**config.mk**
```make
export PLATFORM = asap7
export DESIGN_NAME = imem_loader_flat
export DESIGN_NICKNAME = d
export VERILOG_FILES = /design/src/rtl/imem_loader_if.sv /design/src/rtl/imem_loader.sv /design/src/flat_wrapper.sv
export SDC_FILE = /design/constraint.sdc
export NUM_CORES = 1
export LEC_CHECK = 0
export ABC_CLOCK_PERIOD_IN_PS = 285
export CORE_ASPECT_RATIO = 0.9
export CORE_MARGIN = 1.2
export CORE_UTILIZATION = 27
export CORNER = BC
export CTS_CLUSTER_SIZE = 10
export DETAILED_ROUTE_END_ITERATION = 16
export DONT_BUFFER_PORTS = 1
export SLEW_MARGIN = 20
export SYNTH_ARGS = -nofsm -noshare
export SYNTH_HDL_FRONTEND = slang
export SYNTH_SLANG_ARGS = --single-unit
export TNS_END_PERCENT = 100
```
**constraint.sdc**
```tcl
# times in ps, capacitances in fF
create_clock -name clk -period 285 [get_ports clk]
set_input_delay 28.5 -clock clk [delete_from_list [all_inputs] [get_ports clk]]
set_output_delay 28.5 -clock clk [all_outputs]
set_load 2 [all_outputs]
```
**src/rtl/imem_loader_if.sv**
```systemverilog
// imem_loader_if: stream and instruction-memory write bus of the boot loader.
//
//   start      host -> loader  one-cycle pulse, begins a new load frame
//   in_data    host -> loader  stream byte
//   in_valid   host -> loader  in_data valid
//   in_ready   loader -> host  loader accepts in_data this cycle
//   imem_we    loader -> imem  write strobe (one cycle per word)
//   imem_addr  loader -> imem  write address
//   imem_wdata loader -> imem  write data
//
// Handshake: a byte moves on a rising clk edge where in_valid and in_ready
// are both 1. in_ready depends only on loader state, never on in_valid, and
// the host may hold in_valid low for any number of cycles between bytes.
//
// Modports: slave = loader side, master = host / memory side.
interface imem_loader_if #(
  parameter int DATA_WIDTH    = 20,
  parameter int ADDRESS_WIDTH = 8
) ();
  logic                     start;
  logic [7:0]               in_data;
  logic                     in_valid;
  logic                     in_ready;
  logic                     imem_we;
  logic [ADDRESS_WIDTH-1:0] imem_addr;
  logic [DATA_WIDTH-1:0]    imem_wdata;

  modport slave (
    input  start, in_data, in_valid,
    output in_ready, imem_we, imem_addr, imem_wdata
  );

  modport master (
    output start, in_data, in_valid,
    input  in_ready, imem_we, imem_addr, imem_wdata
  );
endinterface

```
**src/rtl/imem_loader.sv**
```systemverilog
// imem_loader: boot-time program loader in front of the core's instruction
// memory. Consumes a framed byte stream
//   header N | N words of BYTES little-endian bytes | checksum byte
// writes each assembled word to consecutive addresses from 0, and raises
// cpu_run only once a frame has loaded cleanly.
//
// Ports:
//   clk          system clock
//   rst          asynchronous active-low reset
//   bus          imem_loader_if.slave (start, byte stream, imem write bus)
//   loaded_words words written in the current frame
//   busy         frame in progress
//   done         frame loaded successfully
//   error        frame failed
//   err_code     01 = nonzero pad bits, 10 = checksum mismatch
//   cpu_run      high only in DONE
//   state_dbg    current FSM state encoding, for observation only
//
// Build option IMEM_LOADER_CHECKSUM_EN: when defined, a trailing checksum
// byte (XOR of header and all data bytes) is expected and checked. When
// undefined, the write of the last word completes the frame directly and no
// checksum register exists.
//
// Header N = 0 means MEM_SIZE words; N > MEM_SIZE is clamped to MEM_SIZE.
module imem_loader #(
  parameter int DATA_WIDTH    = 20,
  parameter int ADDRESS_WIDTH = 8,
  parameter int MEM_SIZE      = 256
) (
  input  logic                   clk,
  input  logic                   rst,
  imem_loader_if.slave           bus,
  output logic [ADDRESS_WIDTH:0] loaded_words,
  output logic                   busy,
  output logic                   done,
  output logic                   error,
  output logic [1:0]             err_code,
  output logic                   cpu_run,
  output logic [2:0]             state_dbg
);

  localparam int BYTES     = (DATA_WIDTH + 7) / 8;
  localparam int IDX_W     = (BYTES > 1) ? $clog2(BYTES) : 1;
  localparam int CNT_W     = ADDRESS_WIDTH + 1;
  localparam int LAST_BITS = DATA_WIDTH - 8 * (BYTES - 1);
  // Bits of the final byte that lie above DATA_WIDTH and must be zero.
  localparam logic [7:0] PAD_MASK = 8'hFF << LAST_BITS;

  typedef enum logic [2:0] {
    S_IDLE, S_HDR, S_BYTE, S_WRITE, S_CSUM, S_DONE, S_ERR
  } state_t;

  state_t                   state, state_nxt;
  logic [CNT_W-1:0]         n_words;
  logic [CNT_W-1:0]         word_cnt;
  logic [CNT_W-1:0]         cnt_inc;
  logic [CNT_W-1:0]         hdr_n;
  logic [IDX_W-1:0]         byte_idx;
  logic [8*(BYTES-1)-1:0]   asm_reg;     // bytes 0..BYTES-2 of the word
  logic [DATA_WIDTH-1:0]    word_nxt;
  logic [ADDRESS_WIDTH-1:0] addr_q;
  logic [DATA_WIDTH-1:0]    wdata_q;
  logic                     in_ready_c;
  logic                     accept;
  logic                     last_byte;
  logic                     pad_bad;
`ifdef IMEM_LOADER_CHECKSUM_EN
  logic [7:0]               csum;
`endif

  assign accept    = bus.in_valid & in_ready_c;
  assign last_byte = (byte_idx == IDX_W'(BYTES - 1));
  assign pad_bad   = |(bus.in_data & PAD_MASK);
  assign cnt_inc   = word_cnt + CNT_W'(1);
  // The final byte goes straight into the write data, so the word is ready
  // for the WRITE cycle that immediately follows its acceptance.
  assign word_nxt  = DATA_WIDTH'({bus.in_data, asm_reg});

  always_comb begin
    if (bus.in_data == 8'd0 || int'(bus.in_data) > MEM_SIZE)
      hdr_n = CNT_W'(MEM_SIZE);
    else
      hdr_n = CNT_W'(bus.in_data);
  end

  always_comb begin
    state_nxt    = state;
    in_ready_c   = 1'b0;
    bus.imem_we  = 1'b0;
    busy         = 1'b0;
    done         = 1'b0;
    error        = 1'b0;
    cpu_run      = 1'b0;
    case (state)
      S_IDLE: if (bus.start) state_nxt = S_HDR;
      S_HDR: begin
        in_ready_c = 1'b1;
        busy       = 1'b1;
        if (accept) state_nxt = S_BYTE;
      end
      S_BYTE: begin
        in_ready_c = 1'b1;
        busy       = 1'b1;
        if (accept && last_byte) state_nxt = pad_bad ? S_ERR : S_WRITE;
      end
      S_WRITE: begin
        bus.imem_we = 1'b1;
        busy        = 1'b1;
        if (cnt_inc == n_words)
`ifdef IMEM_LOADER_CHECKSUM_EN
          state_nxt = S_CSUM;
`else
          state_nxt = S_DONE;
`endif
        else
          state_nxt = S_BYTE;
      end
`ifdef IMEM_LOADER_CHECKSUM_EN
      S_CSUM: begin
        in_ready_c = 1'b1;
        busy       = 1'b1;
        if (accept) state_nxt = (bus.in_data == csum) ? S_DONE : S_ERR;
      end
`endif
      S_DONE: begin
        done    = 1'b1;
        cpu_run = 1'b1;
        if (bus.start) state_nxt = S_HDR;
      end
      S_ERR: begin
        error = 1'b1;
        if (bus.start) state_nxt = S_HDR;
      end
      default: state_nxt = S_IDLE;
    endcase
  end

  always_ff @(posedge clk or negedge rst) begin
    if (!rst) state <= S_IDLE;
    else      state <= state_nxt;
  end

  always_ff @(posedge clk or negedge rst) begin
    if (!rst) begin
      n_words  <= '0;
      word_cnt <= '0;
      byte_idx <= '0;
      asm_reg  <= '0;
      addr_q   <= '0;
      wdata_q  <= '0;
      err_code <= 2'b00;
`ifdef IMEM_LOADER_CHECKSUM_EN
      csum     <= 8'd0;
`endif
    end else begin
      case (state)
        S_HDR: if (accept) begin
          n_words  <= hdr_n;
          word_cnt <= '0;
          byte_idx <= '0;
`ifdef IMEM_LOADER_CHECKSUM_EN
          csum     <= bus.in_data;
`endif
        end
        S_BYTE: if (accept) begin
`ifdef IMEM_LOADER_CHECKSUM_EN
          csum <= csum ^ bus.in_data;
`endif
          if (last_byte) begin
            byte_idx <= '0;
            if (pad_bad) begin
              err_code <= 2'b01;
            end else begin
              addr_q  <= word_cnt[ADDRESS_WIDTH-1:0];
              wdata_q <= word_nxt;
            end
          end else begin
            for (int k = 0; k < BYTES - 1; k++)
              if (byte_idx == IDX_W'(k)) asm_reg[8*k +: 8] <= bus.in_data;
            byte_idx <= byte_idx + IDX_W'(1);
          end
        end
        S_WRITE: word_cnt <= cnt_inc;
`ifdef IMEM_LOADER_CHECKSUM_EN
        S_CSUM: if (accept && bus.in_data != csum) err_code <= 2'b10;
`endif
        S_DONE, S_ERR: if (bus.start) begin
          word_cnt <= '0;
          err_code <= 2'b00;
        end
        default: ;
      endcase
    end
  end

  assign bus.in_ready   = in_ready_c;
  assign bus.imem_addr  = addr_q;
  assign bus.imem_wdata = wdata_q;
  assign loaded_words   = word_cnt;
  assign state_dbg      = state;

endmodule

```
**src/flat_wrapper.sv**
```systemverilog
// flat-port wrapper written by rule: the top's interface ports become plain ports
module imem_loader_flat 
#(
  parameter int DATA_WIDTH    = 20,
  parameter int ADDRESS_WIDTH = 8,
  parameter int MEM_SIZE      = 256
)
  (clk, rst, loaded_words, busy, done, error, err_code, cpu_run, state_dbg, bus_start, bus_in_data, bus_in_valid, bus_in_ready, bus_imem_we, bus_imem_addr, bus_imem_wdata);
  imem_loader_if #(.DATA_WIDTH(DATA_WIDTH), .ADDRESS_WIDTH(ADDRESS_WIDTH)) bus_i ();
  input  logic clk;
  input  logic rst;
  output logic [ADDRESS_WIDTH:0] loaded_words;
  output logic busy;
  output logic done;
  output logic error;
  output logic [1:0] err_code;
  output logic cpu_run;
  output logic [2:0] state_dbg;
  input wire logic [$bits(bus_i.start)-1:0] bus_start;
  input wire logic [$bits(bus_i.in_data)-1:0] bus_in_data;
  input wire logic [$bits(bus_i.in_valid)-1:0] bus_in_valid;
  output wire logic [$bits(bus_i.in_ready)-1:0] bus_in_ready;
  output wire logic [$bits(bus_i.imem_we)-1:0] bus_imem_we;
  output wire logic [$bits(bus_i.imem_addr)-1:0] bus_imem_addr;
  output wire logic [$bits(bus_i.imem_wdata)-1:0] bus_imem_wdata;
  assign bus_i.start = bus_start;
  assign bus_i.in_data = bus_in_data;
  assign bus_i.in_valid = bus_in_valid;
  assign bus_in_ready = bus_i.in_ready;
  assign bus_imem_we = bus_i.imem_we;
  assign bus_imem_addr = bus_i.imem_addr;
  assign bus_imem_wdata = bus_i.imem_wdata;
  imem_loader #(.DATA_WIDTH(DATA_WIDTH), .ADDRESS_WIDTH(ADDRESS_WIDTH), .MEM_SIZE(MEM_SIZE)) u_core (.clk(clk), .rst(rst), .bus(bus_i), .loaded_words(loaded_words), .busy(busy), .done(done), .error(error), .err_code(err_code), .cpu_run(cpu_run), .state_dbg(state_dbg));
endmodule
```
==> metrics list, run 1 <==
- Largest net degree at the start of global routing: 69
* Share of async-settable or async-resettable flops after synthesis: 1.00
- M2 is the most crowded layer.
- Cell Count Post-Placement: 498
- M4 capacity usage during global routing: 0.0296
* Slew at the pin with the worst max-slew slack: about 120 ps
* Fraction of final layout cells with drive strength greater than 1: 0.286
* Total detailed-routing wirelength: about 1.1 mm
- Number of buffers inserted to repair setup after CTS: 0
* Vias in the first global route: around 3100
- After legalization and detailed placement, the total HPWL measured between 700 and 800 um.
* Part of the total power dissipated in combinational logic: 0.441
* Effective utilization at floorplan: 0.277
- Mean instance size in the synthesized netlist: roughly 0.14 um2
- Static timing analysis puts the maximum clock frequency at between 3000 and 4000 MHz.
* Clock tree buffer depth: 2
* Library cell with the largest summed area after synthesis: DFFASRHQNx1
- Final sum of negative setup slack: 0 ps
- Number of optimization iterations in the first detailed-route pass: 4
- VDD IR-drop max: around 4.5 mV
- Dividing the detail-routed via count by the number of cells gives ~6.2.
- Routed len/inst: roughly 2 um
- The internal portion of the total power is about 990 uW.
- Area contributors post-synth: DFFASRHQNx1 51%, OA21x2 10%, NAND2x1 6.7%, AO21x1 5.0%, INVx1 4.5%
* Critical path start-end classification: register to register
- In the global route stage, overall resource usage came out at 0.0520.
- Of the available clock period, the critical path in the final layout requires 0.883.
- Total die area: ~260 um2
- For this run, design rule violations remaining after detail routing come to 0.
- Clock transition at path regs: between 15 and 20 ps
* Core outline area: 182 um2
- At the worst endpoint, the arrival time is between 200 and 300 ps.
- Num ports: 60
- Outcome: complete, no violations
* Post-layout net count: approximately 460
* Sink count of the clock tree: 68
- Row count: 47
- Routed length on M3: 500 um
- Clock root buffer: BUFx4
- Cell area power density: about 26000 nW/um2
* Crit-path max FO: 7
* Share of Yosys cell area claimed by the top area cell type: 0.510
* Flip-flop count of the largest register, all copies and words added: 20
- Setup violations remaining at the end of the flow were counted as 0.
* Wire length the detailed router placed on M2: between 300 and 400 um
- In the synthesized netlist the dominant register cell turns out to be DFFASRHQNx1.
- In the synthesized netlist, the number of instances is between 300 and 400.
- Total overflow reported by the global router: 0
- DR WL M4: around 130 um
* Switching share of power: 0.363
- Clock skew on the completed layout was measured at ~3.1 ps.
- Data on the critical path is required at its endpoint by approximately 320 ps.
- Gpl congestion: around 0.53
- The share of the Yosys chip area taken by registers is 0.510.
* Count of nets left with antenna violations after detail routing: 0
- P_sw: between 500 and 600 uW
- Clock latency on the worst-skew pair, taken at its later pin, is 47 ps.
* GR Util M3: 0.0983
- Crit path time final: 252 ps
* Final core area utilization: 0.326
- Ranked by instance count, the synthesized netlist is headed by 68 x DFFASRHQNx1, 52 x INVx1, 50 x OA21x2.
- For this run, the number of Yosys warnings is 1.
- The synthesized netlist contains 30 unique library cells.
- Vertical extent of the die: approximately 15 um
- In this run, post-CTS hold repair placed 22 buffers.
- The repair_antennas step left the layout with diodes totalling 0.
- The max-slew violation total from the final report is 0.
* Count of vias placed by the detailed router: between 3000 and 4000
* Wire length of the first global-routing pass: about 1.7 mm
- Number of storage elements in the synthesis netlist: just under 70
- Static power due to leakage: 0.0290 uW
- In this run, the number of DRC markers left after iteration 0 of detailed routing was 83.
- Summing every instance area after synthesis gives between 50 and 60 um2.
- TritonCTS clock tree: built
- The area growth from synthesis to layout is 17.6%.
- Most used standard cell by instance count after synthesis: DFFASRHQNx1
* Routing usage on M2: 0.115
- Die Span X: 16.8 um
- Count of placed standard cells in the final layout, fillers left out: about 540
- Number of gates given a new drive strength after cts: 0
* Unrepaired setup endpoints after global routing: false
- Clock group share of total power: 0.167
- Inserted Clock Buffers: 9
- The worst pin sits at a relative slew slack of 0.627.
- STA classifies the critical path startpoint as a register.
- The share of total power dissipated in sequential elements is 0.392.
* Worst reg2reg startpoint: u_core.loaded_words[3]$_DFFE_PN0P_
- The most critical setup path has its startpoint at u_core.loaded_words[3]$_DFFE_PN0P_.
* Crit. End Element: register
* Filler Cells Inserted: between 800 and 900
* Port bufs: 0
- Deepest level of the CTS H-tree: 3
* Hold violation total from the final report: 0
- Across the run, the number of max-cap violations was 0.
- In this run the worst hold path is classified as input pin to async pin.
area by class of cell:
class                           count  area, um2  share of cell area
Sequential cell                    68       25.8               0.434
Multi-Input combinational cell    206       20.5               0.345
Timing Repair Buffer               39       3.47              0.0584
Tie cell                           69       3.02              0.0508
Tap cell                           94       2.74              0.0461
Inverter                           52       2.27              0.0383
Clock buffer                       13       1.57              0.0265
Clock inverter                      1     0.0729             0.00123
power groups by stage:
| stage | Combinational [uW] | Sequential, uW | Clock (uW) |
|---|---|---|---|
| 2_1_floorplan | 613 | 597 | 0 |
| 6_report | 686 | 610 | 260 |
| 4_1_cts | 686 | 613 | 264 |
| 3_3_place_gp | 643 | 618 | 0 |
| 5_1_grt | 722 | 619 | 275 |
| 3_5_place_dp | 650 | 620 | 0 |
layer usage:
metal  vias up  share of wire
M2        1888           0.37
M3         194           0.47
M5           0          0.033
M6           0              0
M1        1246              -
M4          41           0.12
M7           -              0
placed cells by master, fill, tap and decap left out, types with 2 or more instances in the layout:
cell,n
AND2x2,5
AND3x1,11
AND4x1,2
AO21x1,29
AO32x1,2
AOI21x1,2
BUFx2,29
BUFx3,8
BUFx4,9
BUFx8,2
DFFASRHQNx1,68
INVx1,52
NAND2x1,39
NAND3x1,2
NOR2x1,18
OA21x2,50
OAI21x1,8
OR2x2,7
OR3x1,6
OR4x1,6
OR5x1,3
TIEHIx1,68
XNOR2x2,7
XOR2x2,3
cell families after synthesis:
| group | Yosys count | share of synthesized area |
|---|---|---|
| flops | 68 | 0.510 |
| compound gates | 96 | 0.194 |
| buf+inv | 76 | 0.0828 |
| other cells | 2 | 0.00173 |
| xor+xnor | 10 | 0.0317 |
| simple gates | 100 | 0.180 |
through the flow:
stage               hold WS [ps]  setup WS [ps]  instance area, um2  power (uW)
floorplan                   11.6           34.9                53.5        1210
global placement            19.6           43.1                55.2        1260
detailed placement          19.5           37.3                55.2        1270
CTS                        0.255           34.8                58.4        1560
global route                6.62           29.3                59.4        1620
finish                      7.38           33.3                59.4        1560
worst max-delay path, stage by stage (launching register included):
cell	delay, ps
DFFASRHQNx1	45
OR5x1	49
OR3x2	37
OR4x1	28
OA211x2	26
OR5x1	38
OAI21x1	13
path summary, 6_finish.rpt:
kind	endpoint	slack (ps)	depth (start not counted)
hold reg to reg	u_core.err_code[0]$_DFFE_PN0P_	39	1
setup reg to reg	u_core.state_dbg[2]$_DFFE_PN0P_	33	6
max in group asynchronous	u_core.asm_reg[2]$_DFFE_PN0P_	188	4
hold / removal	u_core.loaded_words[7]$_DFFE_PN0P_	7	2
min in group clk	u_core.err_code[0]$_DFFE_PN0P_	8	4
setup / recovery	u_core.state_dbg[2]$_DFFE_PN0P_	33	6
Power figures use the tool's default switching activity.
==> inputs of run 2 (changes only) <==
==> constraint.sdc (replaced) <==
# times in ps, capacitances in fF
create_clock -name clk -period 285 [get_ports clk]
set_input_delay 42.75 -clock clk [delete_from_list [all_inputs] [get_ports clk]]
set_output_delay 42.75 -clock clk [all_outputs]
set_load 0.5 [all_outputs]
==> run 2 against run 1 <==
Compared with the run above:
- fmax increased by 1.1%
- sequential share of layout area increased by 0.70 points
- non-clock buffer count decreased by 17
- largest power group unchanged
- register-to-register slack improved by 3 ps
- worst hold slack got worse by 2.0 ps
- via count decreased by 1.5%
==> metrics list, run 2 (same netlist as run 1, synthesis figures left out) <==
* Outcome: complete, no violations
- Number of optimization iterations in the first detailed-route pass: 2 (-2)
* Crit path time final: 249 ps (-2.66 ps)
- The floorplan die area was 259 um2 (unchanged).
* Layout-stage area growth over the synthesis result: 15.7%
- Cell Count Post-Placement: 498 (unchanged)
- The number of remaining DRC errors came to 0 (unchanged).
* Number of buffers inserted to repair setup after CTS: 0 (unchanged)
- Data arrival time of the worst path: 283 ps (-2 ps)
* Routed len/inst: 2.01 um (+2.6%)
- The internal portion of total power was 989 uW (-0.15%).
- Clock group share of total power: 0.188 (+0.021)
- The number of rows in the core area is 47 (unchanged).
* Core outline area: 182 um2 (unchanged)
- Final sum of negative setup slack: 0 ps (unchanged)
- The total global routing overflow was 0 (unchanged).
* Effective utilization at floorplan: 0.277 (unchanged)
- Max Clk Rate: 4020 MHz (+1.1%)
- The quantity of hold-fixing buffers added after cts came to 10 (-55%).
- The HPWL after detailed placement came to 734 um (-0.62%).
- The max-slew violation total from the final report is 0 (unchanged).
- The via density per instance is 6.30 (+1.4%).
* Num ports: 60 (unchanged)
* Switching share of power: 0.347 (-0.0158)
- The worst endpoint required time was 319 ps (about the same).
* Static power due to leakage: 0.0285 uW (-1.7%)
- Number of endpoints failing setup at the final stage: 0 (unchanged)
* Part of the total power dissipated in combinational logic: 0.410 (-0.031)
- The power density relative to cell area came to 25900 nW/um2 (-0.99%).
* Commonest cells after routing, fill and taps aside: 68 x DFFASRHQNx1, 68 x TIEHIx1, 52 x INVx1
- Post-route design area: 58.5 um2 (-1.6%)
* Vias in the first global route: 3027 (-2.5%)
- Crit. End Element: register
- The number of buffer cells added on primary ports is 0 (unchanged).
- The global-route usage over all layers was 0.0518 (-0.000190).
- The final setup skew came to 2.94 ps (-0.211 ps).
* Hold violation total from the final report: 0 (unchanged)
- The number of maximum-capacitance constraint violations was 0 (unchanged).
- The highest net fanout along the worst path came to 7 (unchanged).
* Vertical extent of the die: 15.4 um (unchanged)
- The number of CTS-inserted buffers was 9 (unchanged).
- Worst hold path stage count: 2
- The antenna cell count came to 0 (unchanged).
* Startpoint Class: register
- Total detailed-routing wirelength: 1.06 mm (-0.28%)
* Cell depth of the worst flop-to-flop path: 6 (unchanged)
- Final Cycle Share: 0.874 (-0.00935)
* Rel. slew slack: 0.624 (-0.00348)
* Post-Place Cell Area: 55.2 um2 (unchanged)
- DRC violation total after the first TritonRoute iteration: 84 (+1.2%)
- Unrepaired setup endpoints after global routing: false
* Sink count of the clock tree: 68 (unchanged)
- Fraction of final layout cells with drive strength greater than 1: 0.261 (-0.0247)
* Critical path start-end classification: register to register
- The switching power of the nets is 526 uW (-6.8%).
- In this run the worst hold path is classified as input pin to register.
- The post-detailed-route count of antenna-violating nets is 0 (unchanged).
* Deepest level of the CTS H-tree: 3 (unchanged)
- Clock tree buffer depth: 2 (unchanged)
- Slew at the pin with the worst max-slew slack: 120 ps (+1.11 ps)
* Count of vias placed by the detailed router: 3320 (-1.5%)
* Count of placed standard cells in the final layout, fillers left out: 527 (-2.8%)
- Die Span X: 16.8 um (unchanged)
- TritonCTS built the clock tree.
- The final hold slack was 5.38 ps (-1.99 ps).
* VDD IR-drop max: 4.09 mV (-9.7%)
- Wire length of the first global-routing pass: 1.65 mm (-1.2%)
- The tree is rooted in a BUFx4.
- Flip-flop count of the largest register, all copies and words added: 20 (unchanged)
- The number of cells upsized or downsized after cts is 0 (unchanged).
- The utilization after layout is 0.321 (-0.00520).
* Largest net degree at the start of global routing: 69 (unchanged)
- Post-layout net count: 440 (-3.7%)
* Gpl congestion: 0.519 (-1.2%)
* Clock network latency to the later pin of the worst-skew pair: 47 ps (about the same)
- The clock transition time at the flip-flop clock pins of the worst setup and hold paths came to 17 ps (about the same).
* Share of total power in sequential cells: 0.402 (+0.010)
[run 2: path summary, 6_finish.rpt]
kind,from,end,slack [ps]
setup / recovery,u_core.loaded_words[3]$_DFFE_PN0P_,u_core.state_dbg[2]$_DFFE_PN0P_,36
hold / removal,bus_in_valid,u_core.byte_idx[0]$_DFFE_PN0P_,5
setup reg to reg,u_core.loaded_words[3]$_DFFE_PN0P_,u_core.state_dbg[2]$_DFFE_PN0P_,36
hold reg to reg,u_core.err_code[0]$_DFFE_PN0P_,u_core.err_code[0]$_DFFE_PN0P_,39
max in group asynchronous,rst,u_core.bus.imem_wdata[1]$_DFFE_PN0P_,189
min in group asynchronous,rst,u_core.bus.imem_addr[1]$_DFFE_PN0P_,13
[run 2: final cells by class]
class / count / area [um2]
inverter: 52 / 2.27
fill: 870 / 124
tie: 69 / 3.02
multi-input combinational: 206 / 20.5
sequential: 68 / 25.8
clock inverter: 2 / 0.175
clock buffer: 14 / 1.71
tap: 94 / 2.74
timing repair buffer: 22 / 2.29
[run 2: layer usage]
metal	routed length, um	up-vias	global-route usage
M5	45	0	0.0156
M6	0	0	0
M3	467	223	0.0941
M2	418	1839	0.119
M4	126	44	0.0257
M1	-	1214	-
M7	0	-	0
[run 2: critical path, stage by stage (launching register included)]
cell and delay [ps]:
DFFASRHQNx1 43, OR5x1 49, OR3x2 37, OR4x1 28
OA211x2 26, OR5x1 38, OAI21x1 12
[run 2: through the flow]
| stage | total power [uW] | worst slack [ps] |
|---|---|---|
| after CTS | 1520 | 36.6 |
| after floorplan | 1170 | 34.9 |
| final | 1520 | 36.0 |
| after global routing | 1580 | 27.3 |
| after detailed placement | 1230 | 39.2 |
| after global placement | 1220 | 43.5 |
[run 2: power groups by stage]
stage | Sequential (uW) | Combinational (uW) | Clock (uW)
3_5_place_dp | 619 | 608 | 0
6_report | 609 | 622 | 284
2_1_floorplan | 597 | 570 | 0
5_1_grt | 618 | 659 | 299
4_1_cts | 611 | 623 | 289
3_3_place_gp | 618 | 601 | 0
==> inputs of run 3 (changes only) <==
--- a/config.mk
+++ b/config.mk
@@ -5,6 +5,7 @@
 export SDC_FILE = /design/constraint.sdc
 export NUM_CORES = 1
 export LEC_CHECK = 0
+export ABC_AREA = 1
 export ABC_CLOCK_PERIOD_IN_PS = 285
 export CORE_ASPECT_RATIO = 0.9
 export CORE_MARGIN = 1.2
==> run 3 against run 2 <==
Compared with the run above:
- non-clock buffer count shrank 11
- critical path depth shrank 2
- worst hold slack got worse by 3.3 ps
- clock skew down 0.29 ps
- die area up 6.2%
- sequential share of layout area decreased by 1.7 points
- utilization is 1.1 points lower
- synthesized cell count rose by 15%
- sequential power decreased by 17%
- register-to-register slack better by 16 ps
- final cell count up 9.7%
- via count up 6.0%
- critical endpoint is now bus_in_ready
- largest cell class unchanged
- highest routed layer unchanged
==> metrics list, run 3 <==
* Largest net degree at the start of global routing: 69 (unchanged)
- Number of optimization iterations in the first detailed-route pass: 4 (+2)
* Post-route clock skew: 2.65 ps (-0.286 ps)
- Number of endpoints failing setup at the final stage: 0 (unchanged)
- Final Cycle Share: 0.840 (-0.0337)
- Port bufs: 0 (unchanged)
* Startpoint Class: register
- The HPWL after detailed placement was 850 um (+16%).
- Critical path start-end classification: register to output port
- Share of Yosys cell area claimed by the top area cell type: 0.475 (-0.0348)
- Count of nets left with antenna violations after detail routing: 0 (unchanged)
- The detailed-route wire length per cell came to 1.95 um (-2.9%).
- Worst reg2reg startpoint: u_core.state_dbg[1]$_DFFE_PN0P_
* Total Routing Usage GR: 0.0514 (-0.000346)
* Num ports: 60 (unchanged)
- The worst register-to-register path ends at u_core.bus.imem_addr[4]$_DFFE_PN0P_.
- Rel. slew slack: 0.263 (-0.361)
- The via density per instance is 6.09 (-3.3%).
- The combinational share of power is 0.403 (-0.007).
- Vias in the first global route: 3284 (+8.5%)
* Most common cell after layout, fill and taps aside: INVx1
- Core outline area: 196 um2 (+7.8%)
- The switching power of the nets was 507 uW (-3.7%).
- The highest net fanout along the worst path came to 7 (unchanged).
- Cell depth of the worst flop-to-flop path: 8 (+2)
* Hold Path Origin: bus_in_data[3]
- In the layout the commonest cells are 87 x INVx1, 68 x DFFASRHQNx1, 68 x TIEHIx1.
- The floorplan die area was 275 um2 (+6.2%).
- Reg2Reg Setup Slack: 51 ps (+16 ps)
- The minimum setup slack after placement was 57.5 ps (+18.3 ps).
- Final sum of negative setup slack: 0 ps (unchanged)
- VDD IR-drop max: 4.43 mV (+8.4%)
- Sink count of the clock tree: 68 (unchanged)
* Share of total power in sequential cells: 0.400 (-0.002)
- Worst hold path stage count: 2 (unchanged)
* Total overflow reported by the global router: 0 (unchanged)
* Wire length of the first global-routing pass: 1.76 mm (+6.5%)
- The register bit count reported by yosys came to 68 (unchanged).
- Deepest level of the CTS H-tree: 3 (unchanged)
* Vertical extent of the die: 15.8 um (+3.0%)
* Data arrival time of the worst path: 197 ps (-86 ps)
* Number of max-cap violations: 0 (unchanged)
- Netlist Area Pre-Place: 54.3 um2 (+7.3%)
- The critical path starts at u_core.state_dbg[0]$_DFFE_PN0P_.
- The smallest setup slack after layout came to 45.6 ps (+9.62 ps).
* Worst hold path type: input pin to register
* Crit. End Element: output port
- Post-synth top flop: DFFASRHQNx1
- The initial cell density of the core came to 0.276 (-0.00118).
- The switching power share of the total is 0.400 (+0.0529).
- Portion of the post-synthesis area used by sequential elements: 0.475 (-0.0348)
- Max-slew violation count: 0 (unchanged)
- Most used standard cell by instance count after synthesis: INVx1
- Required time worst endpoint: 242 ps (-76 ps)
* Clock tree buffer depth: 2 (unchanged)
- The number of nets in the layout was 487 (+11%).
- DFFASRHQNx1 takes more of the synthesized area than any other cell.
- Hold path endpoint: u_core.n_words[8]$_DFFE_PN0P_
* DRC violation total after the first TritonRoute iteration: 80 (-4.8%)
* Number of library cell types mapped by synthesis: 32 (+6.7%)
- The floorplan die width came to 17.3 um (+3.1%).
* Inserted Clock Buffers: 9 (unchanged)
- The cell sitting at the root of the clock tree is a BUFx4.
- Clock group share of total power: 0.196 (+0.008)
- Count of vias placed by the detailed router: 3520 (+6.0%)
- Internal portion of total power: 760 uW (-23%)
- The total leakage power was 0.0292 uW (+2.4%).
- The top achievable clock speed came to 4180 MHz (+4.0%).
- Slew at the pin with the worst max-slew slack: 236 ps (+115 ps)
* Row count: 49 (+4.3%)
- TritonCTS clock tree: built
- In the synthesized netlist, the cells that appear most often are 87 x INVx1, 68 x DFFASRHQNx1, 57 x AO21x1.
* Clock transition at path regs: 18 ps (about the same)
- The fraction of final layout cells sized beyond drive strength 1 came to 0.123 (-0.138).
* Antenna diode count: 0 (unchanged)
- Flip-flop count of the largest register, all copies and words added: 20 (unchanged)
* Area contributors post-synth: DFFASRHQNx1 48%, AO21x1 9.2%, NOR2x1 7.9%, INVx1 7.0%, AND3x1 4.5%
- Crit path time final: 239 ps (-9.62 ps)
- The post-CTS setup buffer count came to 0 (unchanged).
* Total detailed-routing wirelength: 1.13 mm (+6.5%)
- Unrepaired setup endpoints after global routing: false
* Cell area power density: 20800 nW/um2 (-20%)
- The clock latency of the later-clocked register in the worst-skew pair came to 48 ps (about the same).
* Drt drc: 0 (unchanged)
* Hold violation total from the final report: 0 (unchanged)
- Gpl congestion: 0.540 (+4.1%)
- Outcome: complete, no violations
* Share of async-settable or async-resettable flops after synthesis: 1.00 (unchanged)
- The gate count after technology mapping is 405 (+15%).
- The total of warnings raised by yosys came to 1 (unchanged).
* Mean instance size in the synthesized netlist: 0.134 um2 (-6.7%)
- Relative to the synthesized area, the layout overhead comes to 12.2%.
## run 3: cell types whose count changed after synthesis, moves of 6 or more
cell,before,now
INVx1,52,87
OR2x2,7,0
NOR2x1,18,49
AO32x1,2,8
BUFx2,21,11
AOI21x1,2,8
XOR2x2,3,10
XNOR2x2,7,1
NAND2x1,39,20
OA21x2,50,5
AO21x1,29,57
AND3x1,11,28
## run 3: worst max path at each step
stage	end	slack [ps]	depth (start not counted)
global route	bus_in_ready	36	4
detailed placement	u_core.bus.imem_addr[4]$_DFFE_PN0P_	58	8
floorplan	u_core.state_dbg[1]$_DFFE_PN0P_	75	8
global placement	u_core.bus.imem_addr[5]$_DFFE_PN0P_	59	7
finish	bus_in_ready	46	4
CTS	bus_in_ready	45	4
## run 3: repair_timing
item,4_1_cts,5_1_grt
resized for setup,0,0
hold endpoints to repair,74,1
hold buffers,5,1
## run 3: logic make-up after synthesis
family	count (synthesis)	synth area share
simple gates	121	0.214
buf+inv	111	0.109
compound gates	90	0.161
flops	68	0.475
xor+xnor	13	0.0390
other cells	2	0.00161
## run 3: critical path, cell delays in order, from the launching register on
cell	delay, ps
DFFASRHQNx1	55
INVx2	15
NAND2x1	20
NOR2x1	27
AO21x1	30
## run 3: power groups by stage
stage          clock (uW)  combinational (uW)  sequential (uW)
3_5_place_dp            0                 505              516
3_3_place_gp            0                 499              515
2_1_floorplan           0                 484              496
6_report              249                 511              507
4_1_cts               253                 515              508
5_1_grt               265                 543              514
## run 3: through the flow
stage / hold slack, ps / area [um2] / std cells / power (uW) / utilization
finish: 2.10 / 60.9 / 578 / 1270 / 0.310
global route: 0.0876 / 60.9 / 578 / 1320 / 0.310
CTS: 0.817 / 60.8 / 577 / 1280 / 0.310
detailed placement: 34.9 / 58.9 / 556 / 1020 / 0.300
global placement: 34.9 / 58.9 / 556 / 1010 / 0.300
floorplan: 25.8 / 57.2 / 472 / 980 / -
## run 3: cell type report
type,count,area [um2]
fill,922,136
tap,98,2.86
clock buffer,11,1.17
clock inverter,5,0.437
tie,69,3.02
sequential,68,25.8
inverter,92,4.14
multi-input combinational,224,22.5
timing repair buffer,11,0.991
## run 3: routing by layer
metal | vias up | track usage | wire (um)
M1 | 1329 | - | -
M2 | 1933 | 0.114 | 429
M3 | 220 | 0.0928 | 498
M4 | 38 | 0.0312 | 164
M5 | 0 | 0.0156 | 35
M6 | 0 | 0 | 0
M7 | - | 0 | 0
